**config.mk**
```make
export PLATFORM = ihp-sg13g2
export DESIGN_NAME = bitty_control_unit
export DESIGN_NICKNAME = d
export VERILOG_FILES = /design/src/rtl/bitty_pkg.sv /design/src/rtl/bitty_instr_decode.sv /design/src/rtl/bitty_control_unit.sv
export SDC_FILE = /design/constraint.sdc
export NUM_CORES = 1
export LEC_CHECK = 0
export ABC_CLOCK_PERIOD_IN_PS = 2250
export BUFFER_PORTS_ARGS = -buffer_cell sg13g2_buf_2
export CORE_UTILIZATION = 30
export DETAILED_ROUTE_END_ITERATION = 6
export PLACE_DENSITY_LB_ADDON = 0.15
export SYNTH_ARGS = -nofsm -noshare
export SYNTH_HDL_FRONTEND = slang
export SYNTH_SLANG_ARGS = --single-unit
```
**constraint.sdc**
```tcl
create_clock -name clk -period 2.25 [get_ports clk]
set_input_delay 0 -clock clk [delete_from_list [all_inputs] [get_ports clk]]
set_output_delay 0 -clock clk [all_outputs]
set_load 0.05 [all_outputs]
```
**src/rtl/bitty_pkg.sv**
```systemverilog
// Shared types and constants for the Bitty control unit: FSM states, format codes,
// operand-mux select codes and instruction field positions.
package bitty_pkg;

    typedef enum logic [2:0] {
        S_IDLE   = 3'd0,
        S_LOAD_A = 3'd1,
        S_LOAD_B = 3'd2,
        S_WRITE  = 3'd3,
        S_ERR    = 3'd4
    } state_e;

    localparam int INSTR_W  = 16;
    localparam int NUM_REGS = 8;

    localparam logic [1:0] FMT_R = 2'b00;
    localparam logic [1:0] FMT_I = 2'b01;

    localparam logic [3:0] MUX_SEL_IMM = 4'd8;
    localparam logic [3:0] MUX_SEL_DEF = 4'd9;

    localparam int RX_LSB  = 13;
    localparam int RY_LSB  = 10;
    localparam int IMM_LSB = 5;
    localparam int ALU_LSB = 2;
    localparam int FMT_LSB = 0;

endpackage

```
**src/rtl/bitty_instr_decode.sv**
```systemverilog
// Combinational field extraction and immediate extension from the instruction register.
// BITTY_IMM_SIGNEXT_EN selects sign extension of imm8; default is zero extension.
module bitty_instr_decode
    import bitty_pkg::*;
#(
    parameter int DATA_W = 16,
    parameter int IMM_W  = 8
) (
    input  logic [INSTR_W-1:0] ir,
    output logic [2:0]         rx,
    output logic [2:0]         ry,
    output logic [2:0]         alu_sel,
    output logic [1:0]         fmt,
    output logic [DATA_W-1:0]  imm_ext
);

    logic [IMM_W-1:0] imm;

    assign rx      = ir[RX_LSB  +: 3];
    assign ry      = ir[RY_LSB  +: 3];
    assign alu_sel = ir[ALU_LSB +: 3];
    assign fmt     = ir[FMT_LSB +: 2];
    assign imm     = ir[IMM_LSB +: IMM_W];

`ifdef BITTY_IMM_SIGNEXT_EN
    assign imm_ext = {{(DATA_W-IMM_W){imm[IMM_W-1]}}, imm};
`else
    assign imm_ext = {{(DATA_W-IMM_W){1'b0}}, imm};
`endif

endmodule

```
**src/rtl/bitty_control_unit.sv**
```systemverilog
// Multi-cycle Bitty control FSM: one instruction per valid/ready handshake, outputs in
// the three cycles after it (ERR: one cycle). Ready only in IDLE. Macro: BITTY_IMM_SIGNEXT_EN.
module bitty_control_unit
    import bitty_pkg::*;
#(
    parameter int DATA_W = 16,
    parameter int SEL_W  = 4,
    parameter int IMM_W  = 8
) (
    input  logic                clk,
    input  logic                reset_n,
    input  logic [INSTR_W-1:0]  instr,
    input  logic                instr_valid,
    output logic                instr_ready,
    output logic [SEL_W-1:0]    mux_sel,
    output logic [DATA_W-1:0]   immediate,
    output logic [2:0]          alu_sel,
    output logic                en_s,
    output logic                en_c,
    output logic [NUM_REGS-1:0] en_reg,
    output logic                done,
    output logic                illegal
);

    state_e               state_q, state_d;
    logic [INSTR_W-1:0]   ir_q;
    logic                 ready_q, ready_d;
    logic [SEL_W-1:0]     mux_sel_q, mux_sel_d;
    logic [2:0]           alu_sel_q, alu_sel_d;
    logic                 en_s_q, en_s_d;
    logic                 en_c_q, en_c_d;
    logic [NUM_REGS-1:0]  en_reg_q, en_reg_d;
    logic                 done_q, done_d;
    logic                 illegal_q, illegal_d;
    logic                 handshake;

    logic [2:0]           dec_rx, dec_ry, dec_alu;
    logic [1:0]           dec_fmt;
    logic [DATA_W-1:0]    dec_imm;

    bitty_instr_decode #(
        .DATA_W (DATA_W),
        .IMM_W  (IMM_W)
    ) u_decode (
        .ir      (ir_q),
        .rx      (dec_rx),
        .ry      (dec_ry),
        .alu_sel (dec_alu),
        .fmt     (dec_fmt),
        .imm_ext (dec_imm)
    );

    assign handshake = instr_valid & ready_q;

    // Outputs are registered from the next state, so they line up with the state they belong to.
    // Entering LOAD_A the IR is not yet loaded, hence rx comes straight from the incoming word.
    always_comb begin
        state_d   = state_q;
        ready_d   = 1'b0;
        mux_sel_d = SEL_W'(MUX_SEL_DEF);
        alu_sel_d = 3'd0;
        en_s_d    = 1'b0;
        en_c_d    = 1'b0;
        en_reg_d  = '0;
        done_d    = 1'b0;
        illegal_d = 1'b0;
        case (state_q)
            S_IDLE: begin
                if (handshake) begin
                    if (instr[FMT_LSB+1]) begin
                        state_d   = S_ERR;
                        done_d    = 1'b1;
                        illegal_d = 1'b1;
                    end else begin
                        state_d   = S_LOAD_A;
                        mux_sel_d = SEL_W'(instr[RX_LSB +: 3]);
                        en_s_d    = 1'b1;
                    end
                end else begin
                    ready_d = 1'b1;
                end
            end
            S_LOAD_A: begin
                state_d   = S_LOAD_B;
                mux_sel_d = (dec_fmt == FMT_I) ? SEL_W'(MUX_SEL_IMM) : SEL_W'(dec_ry);
                alu_sel_d = dec_alu;
                en_c_d    = 1'b1;
            end
            S_LOAD_B: begin
                state_d  = S_WRITE;
                en_reg_d = NUM_REGS'(1) << dec_rx;
                done_d   = 1'b1;
            end
            default: begin
                state_d = S_IDLE;
                ready_d = 1'b1;
            end
        endcase
    end

    always_ff @(posedge clk or negedge reset_n) begin
        if (!reset_n) begin
            state_q   <= S_IDLE;
            ir_q      <= '0;
            ready_q   <= 1'b1;
            mux_sel_q <= SEL_W'(MUX_SEL_DEF);
            alu_sel_q <= 3'd0;
            en_s_q    <= 1'b0;
            en_c_q    <= 1'b0;
            en_reg_q  <= '0;
            done_q    <= 1'b0;
            illegal_q <= 1'b0;
        end else begin
            state_q   <= state_d;
            if (handshake) begin
                ir_q <= instr;
            end
            ready_q   <= ready_d;
            mux_sel_q <= mux_sel_d;
            alu_sel_q <= alu_sel_d;
            en_s_q    <= en_s_d;
            en_c_q    <= en_c_d;
            en_reg_q  <= en_reg_d;
            done_q    <= done_d;
            illegal_q <= illegal_d;
        end
    end

    assign instr_ready = ready_q;
    assign mux_sel     = mux_sel_q;
    assign immediate   = dec_imm;
    assign alu_sel     = alu_sel_q;
    assign en_s        = en_s_q;
    assign en_c        = en_c_q;
    assign en_reg      = en_reg_q;
    assign done        = done_q;
    assign illegal     = illegal_q;

endmodule

```
# Yosys cells after proc, flatten, opt, wreduce, memory -nomap -nowiden
# Cells that the tools add are included.
[totals]
reg_bits = 39
inputBits = 19
out_inout_bits = 36
word_cells = 37
[classes]
eq_ne = 4
shift = 1
mux = 19
bitwise_logic = 1
n_reduce_logical = 2
[op_table]
columns = ["cell", "count"]
rows = [
  ["4-bit two-way mux", 3],
  ["3-bit two-way mux", 3],
  ["3-bit one-hot mux with 3 select lines", 1],
  ["1-bit two-way mux", 8],
  ["8-bit two-way mux", 1],
  ["4-bit one-hot mux with 2 select lines", 1],
  ["1-bit by 3-bit left shift with 8-bit output (first input constant)", 1],
  ["1-bit one-hot mux with 2 select lines", 2],
  ["3-bit by 1-bit == test with 1-bit output (second input constant)", 1],
  ["3-bit by 2-bit == test with 1-bit output (second input constant)", 1],
  ["3-bit logical NOT", 1],
  ["2-bit by 1-bit == test with 1-bit output (second input constant)", 1],
  ["2-bit != test (second input constant)", 1],
  ["2-bit OR reduction", 1],
  ["1-bit bitwise AND", 1],
]

# Logic depth before layout (Yosys ltp)
[logic_depth]
depth_word = 3
depth_mapped = 5
ltp_nobuf = 3

# Hierarchy
# A second synthesis with hierarchy kept.
[hier_totals]
cells_unflattened = 139
area_unflattened_um2 = 2961.1
[modules_own_cells]
columns = ["mod", "instances", "cells_each", "area_each_um2", "seq_area_each_um2"]
rows = [
  ["bitty_control_unit", 1, 111, 2757.9, 1910.6],
  ["bitty_instr_decode", 1, 28, 203.2, 0.0],
]

# Worst setup path after synthesis
# Ideal clock, no wire load.
[synth_path]
path_kind = "register to register"
start = "register state_q[0]"
end = "register en_reg_q[0] (netlist: en_reg[0])"
setup_time_ps = 131
arrival_ps = 599
t_required_ps = 2119
setup_slack_ps = 1521
stages_incl_launch_ff = 5
path_buffers = 1
period_less_slack_ps = 729
cell_sequence = "dfrbpq_1 buf_16 nor2_2 nand3b_1 nor3_2"
[synth_via]
elab_chain_len = 2
[synth_rtl]
columns = ["element", "line", "source"]
rows = [
  ["start, declared", "bitty_control_unit.sv:25", "state_e state_q, state_d;"],
  ["start signal, assigned", "bitty_control_unit.sv:114", "state_q <= state_d;"],
  ["3-bit by 2-bit == test with 1-bit output", "bitty_control_unit.sv:67", "case (state_q)"],
  ["8-bit two-way mux", "bitty_control_unit.sv:67", ""],
  ["via en_reg_d[0]", "bitty_control_unit.sv:32", "logic [NUM_REGS-1:0] en_reg_q, en_reg_d;"],
  ["end signal, assigned", "bitty_control_unit.sv:123", "en_reg_q <= en_reg_d;"],
  ["end, declared", "bitty_control_unit.sv:32", ""],
]
# The timed path passes the listed nets, and every way through them passes these cells.
# A chain may end at the register's enable or synchronous reset.

# Final worst setup path
[layout_path]
start = "register ready_q (netlist: instr_ready)"
end = "register ir_q[9]"
[layout_via]
elab_chain_len = 1
[layout_rtl]
columns = ["element", "line", "source"]
rows = [
  ["start, declared", "bitty_control_unit.sv:27", "logic ready_q, ready_d;"],
  ["start signal, assigned", "bitty_control_unit.sv:118", "ready_q <= ready_d;"],
  ["1-bit bitwise AND", "bitty_control_unit.sv:53", "assign handshake = instr_valid & ready_q;"],
  ["end signal, assigned", "bitty_control_unit.sv:116", "ir_q <= instr;"],
  ["end, declared", "bitty_control_unit.sv:26", "logic [INSTR_W-1:0] ir_q;"],
]
# Every way passes these cells.

==> run metrics <==
outcome finished, final reports clean; initial antenna violation count 0; peak supply drop 3.95 mV; grt total ovfl 0; CTS tree built; die area 17700 µm²; Clock Sinks 39; wire length per cell 25.8 µm; WS Path Type reg2reg; largest delay contributor family on the critical path buffers and inverters; reg-to-reg endpoint ir_q[9]$_DFFE_PN0P_; H-Tree Depth 3; GRT Overall Usage 4.32%; Yosys reg bits 39; R2R Setup Slk 1180 ps; top cells by count, synth 39 x dfrbpq_1, 13 x mux2_1, 8 x buf_1, 8 x nor2_1, 7 x inv_1; routed vias/inst 5.18; ant diodes 0; Final Setup Violations 0; register area share after synthesis 66.4%; antenna violation net count after detailed routing 0; crit-path max FO 8; Routed WL 5.19 mm; hold path startpoint instr_valid; achievable frequency 931 MHz; Die Ht 133 µm; Worst-path clk slew 40 ps; Post-Route Setup TNS 0 ps; Final period util 47.7%; Worst-Skew Late Latency 230 ps; Cell Rows 25; total vias in the final route 1042; Slew Limit Fails 0; IO Port Bufs 46; Worst path max stage delay 230 ps; Final Hold Viols 0; max reg flops 16; Leakage 369 nW; slowest stage cell, crit path buf_1; GP Congestion 0.496; final-stage net count 221; largest net degree at the start of global routing 9; TritonCTS buffer count 9; max-fanout violation count 0; DRC 0; mean post-synth cell area 23.4 µm²; Hold Path Class in2reg; post-synth top area share 66.4%; fillcell total 579; most frequent CP cell buf_1; number of gates resized after CTS 0; core area 9210 µm²; Mapped Cells 123; Yosys top cell by area dfrbpq_1; chip width 133 µm; first-pass GRT wire length 8.00 mm; Worst Setup Start Kind flop; Post-synth top flop dfrbpq_1; Post-CTS Setup Inserts 0; effective utilization at floorplan 31.3%; hold_buf cts 17; CP cell instances nor2b_2, buf_1, buf_1, mux2_1; setup slack after layout 1180 ps; P&R area growth vs syn 26.5%; Worst R2R Path Depth 4; clock buffer depth 2; Tap Cells 0; Arr. time, crit path 1180 ps; DR iter-0 viols 47; hold depth 4; power per cell area 670 nW/µm²; clock skew 4.97 ps; Cell Area, Synth 2880 µm²; fin crit period 1070 ps; Worst Path Buf+Inv 2; CTS root buffer buf_4; Critical Path RT 2360 ps; vias in the first global route 1167; distinct cell type count after synthesis 27; synth top area cells dfrbpq_1 66%, mux2_1 8.2%, buf_8 3.3%, buf_1 2.0%, nor2_1 2.0%; I/O pins 55; yosys warns 1; Hold Path End state_q[2]$_DFFE_PN0P_; Worst Tran Pin Value 213 ps; Detailed Routing Iterations Pass 1 4; pre-CTS WS 1180 ps; share of layout cells above drive strength 1 30.3%; RSZ-0062 raised after global routing false; max_slew headroom 91.5%; critical path endpoint category flop; cell with the most instances after synthesis dfrbpq_1; max-cap viol count 0; detailed placement HPWL 4.08 mm; FF-to-FF Start instr_ready$_DFF_PN1_
cells in the final DEF, fill, tap and decap left out, drive strengths merged:
master        n
nand3         4
nor2b         4
or2           1
nor4          4
and2          5
nor2          9
o21ai         5
nand3b        1
a22oi         1
a21oi         4
buf          66
dlygate4sd3  17
nor3          3
and3          1
inv           8
xnor2         1
nand2b        3
nand2         4
mux2         13
dfrbpq       39
tielo         8
cell families after synthesis:
kind of cell | after synthesis | synth area share (%)
DFF | 39 | 66.4
and+or+nand+nor | 39 | 13.2
buffers and inverters | 20 | 8.20
muxes | 13 | 8.20
AOI/OAI and AO/OA | 10 | 3.21
xor gates and xnor gates | 1 | 0.504
other | 1 | 0.252
worst max-delay path by stage:
| stage | startpoint | endpoint | slack [ps] | cells past startpoint |
|---|---|---|---|---|
| floorplan | state_q[0]$_DFFE_PN0P_ | en_reg[0]$_DFF_PN0_ | 1520 | 4 |
| global placement | instr_ready$_DFF_PN1_ | ir_q[3]$_DFFE_PN0P_ | 1210 | 4 |
| detailed placement | instr_ready$_DFF_PN1_ | ir_q[9]$_DFFE_PN0P_ | 1180 | 4 |
| CTS | instr_ready$_DFF_PN1_ | ir_q[9]$_DFFE_PN0P_ | 1160 | 4 |
| global route | instr_ready$_DFF_PN1_ | ir_q[9]$_DFFE_PN0P_ | 1090 | 4 |
| finish | instr_ready$_DFF_PN1_ | ir_q[9]$_DFFE_PN0P_ | 1180 | 4 |
metrics by stage:
step                      std cells  total power, W  utilization (%)  hold WS [ps]  cell area, µm²
after floorplan                 130         0.00200                -          92.9            2930
after global placement          174         0.00214             35.1           164            3230
after detailed placement        174         0.00215             35.1           169            3230
after CTS                       201         0.00247             39.5          61.3            3640
after global routing            201         0.00256             39.5          73.7            3640
final                           201         0.00244             39.5          64.5            3640
metal layers:
layer / up-vias / track usage (%) / share of wire (%) / routed length, µm
Metal5: - / 0 / 0 / 0
Metal1: 579 / - / - / -
Metal3: 6 / 6.08 / 40 / 2050
Metal4: 0 / 0 / 0.33 / 17
Metal2: 457 / 12.0 / 60 / 3120
worst min-delay path: cells and delay by family:
kind                   cells  cell delay, ps
and+or+nand+nor            3             210
buffers and inverters      1              60
report_power, final:
group	internal (W)	switching (W)	total [W]
Combinational	0.000275	0.000483	0.000758
Sequential	0.00129	0.0000922	0.00138
Clock	0.000148	0.000151	0.000299
Total	0.00171	0.000727	0.00244
area by class of cell:
cell class / count / area (µm²) / area share (%)
tie: 8 / 58.1 / 1.59
clock buffer: 9 / 131 / 3.59
timing repair buffer: 74 / 775 / 21.3
sequential: 39 / 1910 / 52.5
inverter: 7 / 38.1 / 1.05
multi-input combinational: 63 / 724 / 19.9
clock inverter: 1 / 5.44 / 0.149
Power figures use the tool's default switching activity.
